<file path="src/rtl/handshake_rr_arbiter.sv">
// -----------------------------------------------------------------------------
// handshake_rr_arbiter
//
// N-to-1 round-robin merge of valid/ready/data streams into a single
// registered output stream. One-cycle latency, one word per cycle sustained
// when the consumer keeps m_ready high. The output register may be drained
// and refilled in the same cycle, so there is no bubble.
//
// Optional build macro: HANDSHAKE_RR_ARB_ID_EN
//   defined   -> adds output m_id carrying the index of the granted input,
//                loaded and held together with m_data.
//   undefined -> no m_id port and no id register.
//
// Ports
//   aclk     in   clock, all logic on rising edge
//   aresetn  in   asynchronous active-low reset
//   s_valid  in   [N_PORTS]             per-input valid
//   s_ready  out  [N_PORTS]             per-input ready, at most one bit high
//   s_data   in   [N_PORTS*DATA_WIDTH]  input i at [i*DATA_WIDTH +: DATA_WIDTH]
//   m_valid  out  registered output valid
//   m_ready  in   output ready from downstream
//   m_data   out  [DATA_WIDTH]          registered output data
//   m_id     out  [ID_WIDTH]            granted index (macro builds only)
// -----------------------------------------------------------------------------
module handshake_rr_arbiter #(
   parameter  int N_PORTS    = 4,
   parameter  int DATA_WIDTH = 64,
   localparam int ID_WIDTH   = (N_PORTS > 1) ? $clog2(N_PORTS) : 1
) (
   input  logic                          aclk,
   input  logic                          aresetn,
   input  logic [N_PORTS-1:0]            s_valid,
   output logic [N_PORTS-1:0]            s_ready,
   input  logic [N_PORTS*DATA_WIDTH-1:0] s_data,
   output logic                          m_valid,
   input  logic                          m_ready,
`ifdef HANDSHAKE_RR_ARB_ID_EN
   output logic [ID_WIDTH-1:0]           m_id,
`endif
   output logic [DATA_WIDTH-1:0]         m_data
);

   logic [ID_WIDTH-1:0]   ptr;
   logic [ID_WIDTH-1:0]   grant_idx;
   logic                  grant_valid;
   logic [DATA_WIDTH-1:0] grant_data;
   logic                  load;
   logic                  xfer;
   // Low during reset and for the first cycle after release, so no input
   // sees ready until the first clock edge after aresetn goes high.
   logic                  rst_done;

   // Round-robin search starting at ptr, wrapping explicitly at N_PORTS so
   // non-power-of-two port counts never land on a non-existent input.
   always_comb begin
      int idx;
      grant_valid = 1'b0;
      grant_idx   = '0;
      grant_data  = '0;
      idx         = 0;
      for (int k = 0; k < N_PORTS; k++) begin
         idx = int'(ptr) + k;
         if (idx >= N_PORTS) begin
            idx = idx - N_PORTS;
         end
         if (!grant_valid && s_valid[idx]) begin
            grant_valid = 1'b1;
            grant_idx   = idx[ID_WIDTH-1:0];
            grant_data  = s_data[idx*DATA_WIDTH +: DATA_WIDTH];
         end
      end
   end

   // Output register accepts a new word when empty or being drained now.
   assign load = !m_valid || m_ready;
   assign xfer = load && grant_valid && rst_done;

   always_comb begin
      s_ready = '0;
      for (int i = 0; i < N_PORTS; i++) begin
         s_ready[i] = xfer && (grant_idx == ID_WIDTH'(i));
      end
   end

   always_ff @(posedge aclk or negedge aresetn) begin
      if (!aresetn) begin
         rst_done <= 1'b0;
         m_valid  <= 1'b0;
         m_data   <= '0;
         ptr      <= '0;
      end else begin
         rst_done <= 1'b1;
         if (load && rst_done) begin
            if (grant_valid) begin
               m_valid <= 1'b1;
               m_data  <= grant_data;
               if (grant_idx == ID_WIDTH'(N_PORTS - 1)) begin
                  ptr <= '0;
               end else begin
                  ptr <= grant_idx + ID_WIDTH'(1);
               end
            end else begin
               m_valid <= 1'b0;
            end
         end
      end
   end

`ifdef HANDSHAKE_RR_ARB_ID_EN
   always_ff @(posedge aclk or negedge aresetn) begin
      if (!aresetn) begin
         m_id <= '0;
      end else if (xfer) begin
         m_id <= grant_idx;
      end
   end
`endif

endmodule
</file>
<file path="config.mk">
export PLATFORM = ihp-sg13g2
export DESIGN_NAME = handshake_rr_arbiter
export DESIGN_NICKNAME = d
export VERILOG_FILES = /design/src/rtl/handshake_rr_arbiter.sv
export SDC_FILE = /design/constraint.sdc
export NUM_CORES = 1
export LEC_CHECK = 0
export BUFFER_PORTS_ARGS = -buffer_cell sg13g2_buf_1
export CORE_ASPECT_RATIO = 1.25
export CORE_MARGIN = 20
export CORE_UTILIZATION = 35
export CTS_CLUSTER_DIAMETER = 30
export DETAILED_ROUTE_END_ITERATION = 8
export GPL_TIMING_DRIVEN = 0
export MAX_ROUTING_LAYER = Metal4
export PLACE_DENSITY = 0.68
export SLEW_MARGIN = 20
export SYNTH_ARGS = -nofsm -noshare
export SYNTH_HDL_FRONTEND = slang
export SYNTH_SLANG_ARGS = --single-unit
</file>
<file path="constraint.sdc">
create_clock -name aclk -period 2 [get_ports aclk]
set_input_delay 0.4 -clock aclk [delete_from_list [all_inputs] [get_ports aclk]]
set_output_delay 0.4 -clock aclk [all_outputs]
set_load 0.02 [all_outputs]
</file>
---- Word-level counts from Yosys, hierarchy flattened ----
Index checks and enable logic that the tools add are counted.
operators by class
  add/sub/neg operators ................... 8
  magnitude comparators ................... 8
  eq/ne operators ......................... 3
  shift operators ......................... 4
  muxes and demuxes ....................... 30
  reduce and logical (&&, ||, !) cells .... 17
operator list
  cell                 number
  $shiftx 256x32->64   4
  $mux 64              4
  $lt 32x4->1 const B  4
  $mux 32              4
  $mux 1               13
  $sub 3x3->4 const B  3
  $logic_and 1x1->1    10
  $mux 2               5
  $ge 3x3->1 const B   3
  $bmux 1 s2           4
  $add 2x2->3 const B  2
  $eq 2x2->1 const B   2
  $logic_not 1->1      4
  $sub 2x3->4 const B  1
  $add 2x1->3 const B  1
  $ge 2x3->1 const B   1
  $add 2x1->2 const B  1
  $eq 2x1->1 const B   1
  $logic_not 2->1      1
  $reduce_and 2->1     1
  $logic_or 1x1->1     1
storage, ports and cells
  register bits after elaboration ......... 68
  bits of input ports ..................... 263
  output and inout port bits .............. 69
  word-level logic and storage cells ...... 74

---- Logic depth before layout (Yosys ltp) ----
Gate-level depths: netlist (run 1).
  depth in word-level cells ............... 18
  mapped depth ............................ 9
  gate-level depth less buffers ........... 5

---- Least setup slack after synthesis (run 1) ----
OpenSTA, ideal clock, no wires.
  kind .................................... input-to-output
  start point ............................. input s_valid[3]
  end point ............................... output s_ready[3]
  arrival time ............................ 1.282 ns
  required time ........................... 1.600 ns
  slack ................................... 0.318 ns
  stages on the path ...................... 9
  buffers on the path ..................... 4
  path through ............................ buf_8 -> o21ai_1 -> nand4_1 -> nand3_1 -> buf_8 -> buf_16 -> buf_16 -> nor2_2 -> nor3_1
on the way
  cells in the longest elaborated chain, start to end .. 16
  elaborated cells between the ends (all ways) .. 30
  classes of those cells .................. 1 x eq/ne; 20 x mux; 9 x reduce/logical
ends and longest elaborated chain
  element                                    RTL line  source
  start, declared                            32        input logic [N_PORTS-1:0] s_valid,
  $bmux 1 s2                                 66        if (!grant_valid && s_valid[idx]) begin
  $mux 1 (not written as such) (2 in a row)  66
  $mux 1                                     66
  $logic_not 1->1                            66
  $logic_and 1x1->1                          66
  $mux 1                                     66
  $logic_not 1->1                            66
  $logic_and 1x1->1                          66
  $mux 1                                     66
  $logic_not 1->1                            66
  $logic_and 1x1->1                          66
  $mux 1                                     66
  $logic_and 1x1->1 (2 in a row)             76        assign xfer = load && grant_valid && rst_done;
  $logic_and 1x1->1 (*)                      81        s_ready[i] = xfer && (grant_idx == ID_WIDTH'(i));
  end, declared                              33        output logic [N_PORTS-1:0] s_ready,
Mark *: on every way between the ends. The rest lies on a longest branch, timed or not. The select of a mux whose other input is x is not followed.

---- Final worst setup path (run 1) ----
  start point ............................. register ptr[0]
  end point ............................... output s_ready[1]
on the way
  cells in the longest elaborated chain, start to end .. 18
  elaborated cells between the ends (all ways) .. 45
  classes of those cells .................. 7 x add/sub; 4 x order compare; 1 x eq/ne; 24 x mux; 9 x reduce/logical
ends and longest elaborated chain
  element                                                               RTL line  source
  start, declared                                                       43        logic [ID_WIDTH-1:0] ptr;
  start signal, assigned                                                100       ptr <= grant_idx + ID_WIDTH'(1);
  parallel branches: the longest is 17 deep, another holds $sub 3x3->4  --
  $logic_and 1x1->1 (*)                                                 81
Every way passes the cells marked *. The select of a mux whose other input is x is not followed.

==> Implementation_results.wiki, run 1 <==
{| class="wikitable"
! Metric !! Value
|-
| Post-Route Skew || 0.0224 ns
|-
| Post-detailed-route wirelength per cell || 35.3 um
|-
| Distinct cell type count after synthesis || 28
|-
| Cell-by-cell listing of the critical path || buf_8, buf_8, buf_1, nand2_1, nand3_1, nand3_1, buf_4, nor4_2, buf_2
|-
| Total instance count after detailed placement || 1280
|-
| Initial standard-cell utilization of the core || 0.356
|-
| Number of max-fanout violations in the final report || 1
|-
| Syn Area/Cell || 15.1 um^2
|-
| Via density per instance || 6.59
|-
| Clock tree root driver cell || sg13g2_buf_8
|-
| Critical path fanouts, max || 8
|-
| Violated checks || max-fanout violations
|-
| TNS Setup || 0 ns
|-
| DPL Wire Length || 38800 um
|-
| Arrival time worst endpoint || 1.51 ns
|-
| Buffer depth of the longest clock path || 2
|-
| HP Class || register to register
|-
| Drc violations || 0
|-
| Initial drt markers || 497
|-
| Post-synth top area cell || sg13g2_mux2_1
|-
| Gate Count Post-Synth || 855
|-
| Max incr delay on CP || 0.22 ns
|-
| Post-synthesis sequential area ratio || 0.258
|-
| Vias in the first global route || 8934
|-
| First drt pass iteration count || 5
|-
| Global-route usage over all layers || 0.155
|-
| Core ar. || 36300 um^2
|-
| Final cell count without fillers || 1318
|-
| Worst relative slew slack || 0.880
|-
| First-pass GRT wire length || 67400 um
|-
| Sum of overflow across all layers after global routing || 0
|-
| Number of buffers inserted by port buffering || 327
|-
| Multiplexer area fraction after synthesis || 0.273
|-
| Kind of critical path || register to output port
|-
| TritonCTS clock tree || done
|-
| Highest ir drop seen on vdd || 7.46 mV
|-
| Status || complete, but fails checks
|-
| Xor/xnor share of the synthesized area || 0
|-
| H-Tree Depth || 4
|-
| Maximum operating frequency || 523 MHz
|-
| Largest family of logic cells by synthesized area || multiplexers
|-
| Drt total wl || 46500 um
|-
| Final number of setup-violating endpoints || 0
|-
| Via count || 8687
|-
| MaxCap Viol Count || 0
|-
| Critical path endpoint category || output port
|-
| Fraction of synthesized cell area taken by the top area cell type || 0.273
|-
| Area taken by flip-flops and latches || 3330 um^2
|-
| Setup WS pre-CTS || -0.537 ns
|-
| Sum of Metal3 wire segment lengths after detailed routing || 20400 um
|-
| Buffering stage count on the worst path with inverters included || 5
|-
| Vertical extent of the die || 255 um
|-
| Kind of start point of the critical path || register
|-
| Required time reported for the critical path endpoint || 1.60 ns
|-
| Ant. Diodes || 0
|-
| Horiz. Die Dim || 212 um
|-
| Fraction of layout cells with a size suffix above 1 || 0.0880
|-
| # IOs || 332
|-
| Complex-gate fraction of the synthesized area || 0.231
|-
| Filler Cells Inserted || 2254
|-
| Number of buffers added by the clock tree synthesis step || 17
|-
| Leading cell types by total area after synthesis || sg13g2_mux2_1 27%, sg13g2_dfrbpq_1 26%, sg13g2_a22oi_1 11%
|-
| Count leader, synth || sg13g2_mux2_1
|-
| Top post-synthesis cells by count || 194 x sg13g2_mux2_1, 130 x sg13g2_a22oi_1, 68 x sg13g2_dfrbpq_1, 68 x sg13g2_inv_1
|-
| Tmin final || 1.91 ns
|-
| Leakage power of the design || 1300 nW
|-
| Net count of the mapped netlist || 1118
|-
| Total Die Area || 54000 um^2
|-
| Post-Syn Area || 12900 um^2
|-
| Final-report max-slew violation count || 0
|-
| Post-layout power || 10.4 mW
|-
| Count of endpoints failing hold in the final timing report || 0
|-
| WL Metal2 || 23100 um
|-
| Final nets || 1571
|-
| Post-synthesis simple-gate area fraction || 0.109
|-
| CTS hold repair buffers || 0
|-
| Final worst setup slack || 0.0896 ns
|-
| Warning count from the yosys run || 1
|-
| Slowest cell on the critical path || sg13g2_buf_1
|-
| Dominant synthesized flop cell || sg13g2_dfrbpq_1
|-
| Tapcells inserted || 0
|-
| Clock tree sinks || 68
|-
| Metal4 routed WL || 2970 um
|-
| Register clock-pin slew on the reported worst setup and hold paths || 0.03 ns
|-
| Transition time of the tightest slew-check pin || 0.300 ns
|-
| Count of antenna-violating nets left after detailed routing || 0
|-
| Final estimated routing congestion in global placement || 0.758
|-
| Clock insertion delay at the later pin of the skew report || 0.31 ns
|-
| Area of the multi-input gates || 7940 um^2
|-
| Number of antenna violations at the first check in global routing || 0
|-
| Power density of the placed cells || 612 nW/um^2
|-
| Largest net degree at the start of global routing || 17
|-
| Layout area overhead || 31.9%
|-
| Flop and latch count out of synthesis || 68
|-
| Number of rows created at floorplan || 56
|-
| Crit path max-delay family || buffers and inverters
|-
| Final worst-path cycle share || 0.955
|}
## per-layer routing
| layer | vias up | track usage | part of all wire |
|---|---|---|---|
| Metal1 | 4151 | - | - |
| Metal2 | 4117 | 0.277 | 0.50 |
| Metal3 | 419 | 0.170 | 0.44 |
| Metal4 | 0 | 0.0131 | 0.064 |
| Metal5 | - | - | 0 |
## metrics by stage
stage	hold slack (ns)	util	cell area, um^2
after floorplan	0.335	-	12900
after global placement	0.284	0.422	15300
after detailed placement	0.287	0.441	16000
after CTS	0.296	0.467	16900
after global routing	0.307	0.470	17000
final	0.297	0.470	17000
## where the power goes
| group | internal [mW] | switching [mW] | total (mW) |
|---|---|---|---|
| Clock | 1.22 | 0.555 | 1.77 |
| Sequential | 2.64 | 0.196 | 2.84 |
| Combinational | 2.79 | 3.03 | 5.82 |
## state kept, by name, summed over array words and instances (netlist names)
name,flops
m_data,64
rst_done,1
m_valid,1
ptr,2
## worst min-delay path: cells and delay by family (launching register included)
| kind | cells | cell delay [ns] |
|---|---|---|
| buffers and inverters | 1 | 0.03 |
| AO/OA/AOI/OAI | 1 | 0.05 |
| flip-flops | 1 | 0.17 |
## cell type report
| class | count | share of cell area |
|---|---|---|
| multi-input combinational | 625 | 0.466 |
| buffer | 93 | 0.0763 |
| sequential | 68 | 0.195 |
| inverter | 68 | 0.0217 |
| clock buffer | 17 | 0.0440 |
| tie | 1 | 0.000426 |
| clock inverter | 12 | 0.00383 |
| timing repair buffer | 434 | 0.192 |
## final timing paths
| kind | from | to | slack, ns | cells after the start |
|---|---|---|---|---|
| worst max-delay path | ptr[0] | s_ready[1] | 0.09 | 9 |
| worst min-delay path | m_data[5] | m_data[5] | 0.30 | 2 |
| min in group asynchronous | aresetn | m_data[20] | 0.46 | 2 |
| worst min register to register | m_data[5] | m_data[5] | 0.30 | 2 |
| worst max register to register | ptr[0] | m_data[50] | 0.09 | 10 |
| max in group asynchronous | aresetn | m_data[56] | 0.85 | 4 |
## repair_timing
action | 4_1_cts | 5_1_grt
gates resized for setup | 22 | 9
pin swaps | 4 | 5
setup buffers | 5 | 3
setup endpoints to repair | 39 | 21
gates cloned | 0 | 0
endpoints found under the hold margin | 0 | 0
## kinds of logic (layout without fill, tap and decap cells)
group / count (synthesis) / in the layout
buf+inv: 161 / 624
mux: 194 / 194
flops: 68 / 68
other cells: 1 / 1
compound gates: 265 / 265
simple gates: 166 / 166
## placed cells by master (no fill, tap or decap), drive strengths merged
cell      n
o21ai     5
or2       1
tiehi     1
and3      1
inv      80
nand2b   66
nor2      6
a221oi   65
nor3      1
mux2    194
nand4     3
and2      6
nand2    67
or3       1
a21oi    65
nor2b     6
nor4      2
buf     544
nand3     6
dfrbpq   68
a22oi   130
Note: power is estimated with default switching activity, not from simulation.
==> inputs of run 2 (changes only) <==
- clock period: 2 -> 1.9 ns (I/O delays scaled with it)
==> run 2 against run 1 <==
Die area unchanged. Largest cell class unchanged. Design area up 0.14%. Critical path depth up 3. Final cell count up 0.38%. Combinational power up 5.7%. Clock power up 6%. The flow still finishes with violations (max-fanout violations). Register-to-register slack better by 0.03 ns.
==> Implementation_results.wiki, run 2 (synthesis gave the netlist of run 1 again) <==
{| class="wikitable"
! Metric !! Value
|-
| Count of antenna-violating nets left after detailed routing || 0
|-
| DPL Wire Length || 38800 um
|-
| Number of rows created at floorplan || 56
|-
| Largest net degree at the start of global routing || 17
|-
| Cell-by-cell listing of the critical path || buf_8, buf_2, o21ai_1, nand4_1, nand3_1, buf_8, buf_16, buf_16, buf_8, nor2_2, nor3_2, buf_2
|-
| Cell depth of the worst min-delay path || 2
|-
| Via density per instance || 6.58
|-
| First-pass GRT wire length || 67600 um
|-
| Vias in the first global route || 8954
|-
| TritonCTS clock tree || done
|-
| Slowest cell on the critical path || sg13g2_nand4_1
|-
| Number of flip-flops in the largest register || 64
|-
| Clock insertion delay at the later pin of the skew report || 0.31 ns
|-
| Register with the most flip-flops || m_data
|-
| Number of cells on the worst reg-to-reg path || 11
|-
| Final worst-path cycle share || 0.974
|-
| Horiz. Die Dim || 212 um
|-
| Largest regs || m_data x64, ptr x2
|-
| Fraction of layout cells with a size suffix above 1 || 0.0877
|-
| Total instance count after detailed placement || 1280
|-
| Final number of setup-violating endpoints || 0
|-
| Final Core Density || 0.470
|-
| Switching part of the total power || 0.363
|-
| Number of buffers added by the clock tree synthesis step || 17
|-
| CTS hold repair buffers || 0
|-
| Sum of overflow across all layers after global routing || 0
|-
| Max incr delay on CP || 0.14 ns
|-
| Drt total wl || 46700 um
|-
| First drt pass iteration count || 5
|-
| Ant. Diodes || 0
|-
| Kind of critical path || input port to output port
|-
| Clock tree root driver cell || sg13g2_buf_8
|-
| Combinational Power Share || 0.559
|-
| Initial standard-cell utilization of the core || 0.356
|-
| Number of buffers inserted by port buffering || 327
|-
| Violated checks || max-fanout violations
|-
| Maximum operating frequency || 541 MHz
|-
| Final nets || 1576
|-
| HP Class || register to register
|-
| Kind of start point of the critical path || input port
|-
| Internal || 7.00 mW
|-
| Clock tree sinks || 68
|-
| Layout area overhead || 32.1%
|-
| MaxCap Viol Count || 0
|-
| Highest ir drop seen on vdd || 5.92 mV
|-
| Number of max-fanout violations in the final report || 1
|-
| Final estimated routing congestion in global placement || 0.758
|-
| Final-report max-slew violation count || 0
|-
| RSZ-0062 raised after global routing || yes
|-
| Initial drt markers || 490
|-
| Leakage power of the design || 1300 nW
|-
| Register clock-pin slew on the reported worst setup and hold paths || 0.03 ns
|-
| Number of antenna violations at the first check in global routing || 0
|-
| Status || complete, but fails checks
|-
| Drc violations || 0
|-
| H-Tree Depth || 4
|-
| Tapcells inserted || 0
|-
| Share of total power in sequential cells || 0.272
|-
| Worst relative slew slack || 0.876
|-
| Buffer depth of the longest clock path || 2
|-
| Critical path fanouts, max || 8
|-
| Post-Route Skew || 0.0242 ns
|-
| Vertical extent of the die || 255 um
|-
| Critical path endpoint category || output port
|-
| Arrival time worst endpoint || 1.47 ns
|-
| Most frequent cells in the layout || 439 x sg13g2_buf_1, 194 x sg13g2_mux2_1, 130 x sg13g2_a22oi_1
|-
| Power density of the placed cells || 645 nW/um^2
|-
| Library cell appearing most often on the critical path || sg13g2_buf_8
|-
| # IOs || 332
|-
| Most common cell after layout, fill and taps aside || sg13g2_buf_1
|-
| Global-route usage over all layers || 0.155
|-
| Total Die Area || 54000 um^2
|-
| Via count || 8700
|-
| Slack of the worst reg-to-reg path || 0.12 ns
|-
| Post-detailed-route wirelength per cell || 35.3 um
|-
| Final cell count without fillers || 1323
|-
| Worst hold margin || 0.296 ns
|-
| Transition time of the tightest slew-check pin || 0.312 ns
|-
| Core ar. || 36300 um^2
|-
| Net switching power || 4.00 mW
|-
| Count of endpoints failing hold in the final timing report || 0
|-
| Required time reported for the critical path endpoint || 1.52 ns
|-
| Share of power burned in the clock network || 0.170
|-
| Tmin final || 1.85 ns
|}
## run 2: cell count changes in the layout (fill, tap and decap cells not counted), sizes merged
cell  change
buf       +5
## run 2: path summary, 6_finish.rpt
kind | start | to
max | s_valid[0] | s_ready[3]
max in group asynchronous | aresetn | m_data[56]
min | m_data[53] | m_data[53]
min in group asynchronous | aresetn | m_data[19]
min reg2reg | m_data[53] | m_data[53]
max reg2reg | ptr[0] | m_data[0]
## run 2: metrics by stage
stage | worst slack [ns] | TNS (ns) | cell area, um^2 | total power, mW
2_1_floorplan | 0.258 | 0 | 12900 | 7.09
3_3_place_gp | -0.552 | -35.65 | 15300 | 8.61
3_5_place_dp | -0.597 | -8.82 | 16000 | 9.02
4_1_cts | 0.0102 | 0 | 17000 | 11.0
5_1_grt | -0.0216 | -0.0278 | 17100 | 11.6
6_report | 0.0503 | 0 | 17100 | 11.0
## run 2: per-layer routing
layer / wire, um / GRT usage / vias up
Metal2: 23400 / 0.278 / 4158
Metal5: 0 / - / -
Metal1: - / - / 4158
Metal3: 20500 / 0.171 / 384
Metal4: 2840 / 0.0131 / 0
## run 2: power by group through the flow
stage	registers, mW	clock network, mW	logic (mW)
2_1_floorplan	3.33	0	3.75
3_3_place_gp	3.00	0	5.61
3_5_place_dp	2.99	0	6.03
4_1_cts	2.99	1.89	6.10
5_1_grt	3.04	1.97	6.61
6_report	2.99	1.87	6.15
## run 2: timing repair
| item | CTS | global route |
|---|---|---|
| resized for setup | 26 | 8 |
| setup endpoints to repair | 51 | 16 |
| pin swaps | 5 | 3 |
| setup buffers | 9 | 5 |
## run 2: layout make-up
cell class	instances	area, um^2
fillers	2251	19200
plain buffers	92	1260
flip-flops and latches	68	3330
clock buffers	17	749
clock inverters	12	65.3
tie cells	1	7.26
multi-input cells	625	7940
repair buffers	440	3340
inverters	68	370
## run 2: worst max-delay path: cells and delay by family
| family | cells | cell delay [ns] |
|---|---|---|
| and+or+nand+nor | 4 | 0.37 |
| buffers and inverters | 7 | 0.62 |
| AOI/OAI and AO/OA | 1 | 0.10 |
==> inputs of run 3 (changes only) <==
- MAX_ROUTING_LAYER: Metal4 -> not set
==> run 3 against run 2 <==
Register-to-register slack gained 0.02 ns. Worst setup slack got worse by 0.010 ns. Count of clock-buffer cells in the layout did not move. Final cell count unchanged. Largest power group unchanged. The run still ends with max-fanout violations unresolved. Sequential power about the same. Core utilization about the same. Non-clock buffer count unchanged. Largest cell class unchanged. Global-route usage down 4.3 points. Total power hardly changed. Wire length about the same.
==> Implementation_results.wiki, run 3 (synthesis gave the netlist of run 1 again) <==
{| class="wikitable"
! Metric !! Value
|-
| Most common cell after layout, fill and taps aside || sg13g2_buf_1
|-
| Slack of the worst reg-to-reg path || 0.14 ns
|-
| Crit path max-delay family || buffers and inverters
|-
| Worst Hold Path EP || m_data[44]
|-
| First drt pass iteration count || 4
|-
| Most frequent cells in the layout || 440 x sg13g2_buf_1, 194 x sg13g2_mux2_1, 130 x sg13g2_a22oi_1
|-
| Critical R2R Capture || m_data[51]
|-
| Initial drt markers || 520
|-
| Critical path endpoint category || output port
|-
| Ant. Diodes || 0
|-
| Initial standard-cell utilization of the core || 0.356
|-
| Total Die Area || 54000 um^2
|-
| Critical path fanouts, max || 8
|-
| Via density per instance || 6.58
|-
| Drc violations || 0
|-
| Clock tree root driver cell || sg13g2_buf_8
|-
| Filler Cells Inserted || 2253
|-
| DPL Wire Length || 38800 um
|-
| Buffering stage count on the worst path with inverters included || 7
|-
| Placed instance area || 16000 um^2
|-
| Number of cells on the worst reg-to-reg path || 10
|-
| H-Tree Depth || 4
|-
| Horiz. Die Dim || 212 um
|-
| Number of buffers added by the clock tree synthesis step || 17
|-
| Leakage power of the design || 1300 nW
|-
| Slowest cell on the critical path || sg13g2_nand4_1
|-
| Final number of setup-violating endpoints || 0
|-
| Final worst-path cycle share || 0.979
|-
| Post-detailed-route wirelength per cell || 35.3 um
|-
| Violated checks || max-fanout violations
|-
| Buffer depth of the longest clock path || 2
|-
| # IOs || 332
|-
| Post-Route Skew || 0.0200 ns
|-
| Number of flip-flops in the largest register || 64
|-
| Worst relative slew slack || 0.881
|-
| Via count || 8705
|-
| Drt total wl || 46700 um
|-
| Transition time of the tightest slew-check pin || 0.297 ns
|-
| Vias in the first global route || 8889
|-
| Maximum operating frequency || 538 MHz
|-
| Max incr delay on CP || 0.14 ns
|-
| First-pass GRT wire length || 67500 um
|-
| HP Class || register to register
|-
| Number of antenna violations at the first check in global routing || 0
|-
| RSZ-0062 raised after global routing || yes
|-
| MaxCap Viol Count || 0
|-
| Kind of start point of the critical path || input port
|-
| Largest net degree at the start of global routing || 17
|-
| Cell depth of the worst min-delay path || 2
|-
| Clock insertion delay at the later pin of the skew report || 0.31 ns
|-
| Core ar. || 36300 um^2
|-
| Largest regs || m_data x64, ptr x2
|-
| Cell-by-cell listing of the critical path || buf_8, buf_2, o21ai_1, nand4_1, nand3_1, buf_8, buf_16, buf_16, buf_8, nor2_2, nor3_2, buf_2
|-
| Library cell appearing most often on the critical path || sg13g2_buf_8
|-
| Sum of overflow across all layers after global routing || 0
|-
| Global-route usage over all layers || 0.112
|-
| Required time reported for the critical path endpoint || 1.52 ns
|-
| R2r startpoint || ptr[0]
|-
| Post-layout power || 11.0 mW
|-
| Count of antenna-violating nets left after detailed routing || 0
|-
| Number of buffers inserted by port buffering || 327
|-
| Layout area overhead || 32.0%
|-
| Tapcells inserted || 0
|-
| Source of the worst hold timing path || m_data[44]
|-
| Number of max-fanout violations in the final report || 1
|-
| Power density of the placed cells || 645 nW/um^2
|-
| Vertical extent of the die || 255 um
|-
| Highest ir drop seen on vdd || 5.92 mV
|-
| Kind of critical path || input port to output port
|-
| Fraction of layout cells with a size suffix above 1 || 0.0869
|-
| Worst hold margin || 0.296 ns
|-
| Final estimated routing congestion in global placement || 0.604
|-
| Final-report max-slew violation count || 0
|-
| Final design instance area without fill || 17100 um^2
|-
| CTS hold repair buffers || 0
|-
| Final nets || 1576
|-
| Tmin final || 1.86 ns
|-
| Number of rows created at floorplan || 56
|-
| Count of endpoints failing hold in the final timing report || 0
|-
| TNS Setup || 0 ns
|-
| Register clock-pin slew on the reported worst setup and hold paths || 0.03 ns
|-
| Status || complete, but fails checks
|-
| TritonCTS clock tree || done
|-
| Arrival time worst endpoint || 1.48 ns
|-
| Clock tree sinks || 68
|-
| Register with the most flip-flops || m_data
|}
==> run 3: final cells by class <==
cell class,count,area (um^2),share of cell area
timing repair buffer,440,3330,0.195
clock buffer,17,749,0.0439
inverter,68,370,0.0217
tie,1,7.26,0.000426
clock inverter,12,65.3,0.00383
multi-input combinational,625,7940,0.466
buffer,92,1260,0.0736
sequential,68,3330,0.195
==> run 3: where the power goes <==
part / internal [mW] / switching (mW)
Clock: 1.28 / 0.586
Sequential: 2.78 / 0.208
Combinational: 2.94 / 3.20
==> run 3: worst min-delay path: cells and delay by family, from the launching register on <==
kind / cells / cell delay (ns)
AOI/OAI and AO/OA: 1 / 0.05
buffers and inverters: 1 / 0.03
DFF: 1 / 0.18
==> run 3: worst max-delay path by stage <==
stage / from / end / cells past startpoint
finish: s_valid[0] / s_ready[3] / 12
global route: s_valid[0] / s_ready[3] / 12
CTS: ptr[1] / s_ready[1] / 8
detailed placement: s_valid[0] / s_ready[3] / 13
global placement: aresetn / m_data[55] / 1
floorplan: s_valid[3] / s_ready[3] / 9
==> run 3: through the flow <==
step                utilization  worst slack, ns  std cells
floorplan                     -            0.258        855
global placement          0.422           -0.552       1182
detailed placement        0.441           -0.597       1280
CTS                       0.468           0.0102       1317
global route              0.470          -0.0413       1323
finish                    0.470           0.0401       1323
==> run 3: timing repair <==
item                       4_1_cts  5_1_grt
setup endpoints to repair       51       16
gates resized for setup         26        6
setup buffers                    9        5
pin swaps                        5        3
==> run 3: routing by layer <==
metal   GRT usage  up-vias  wire length [um]
Metal1          -     4165                 -
Metal2      0.278     4150             23300
Metal3      0.171      386             20400
Metal4     0.0134        4              3020
Metal5          0        -                15
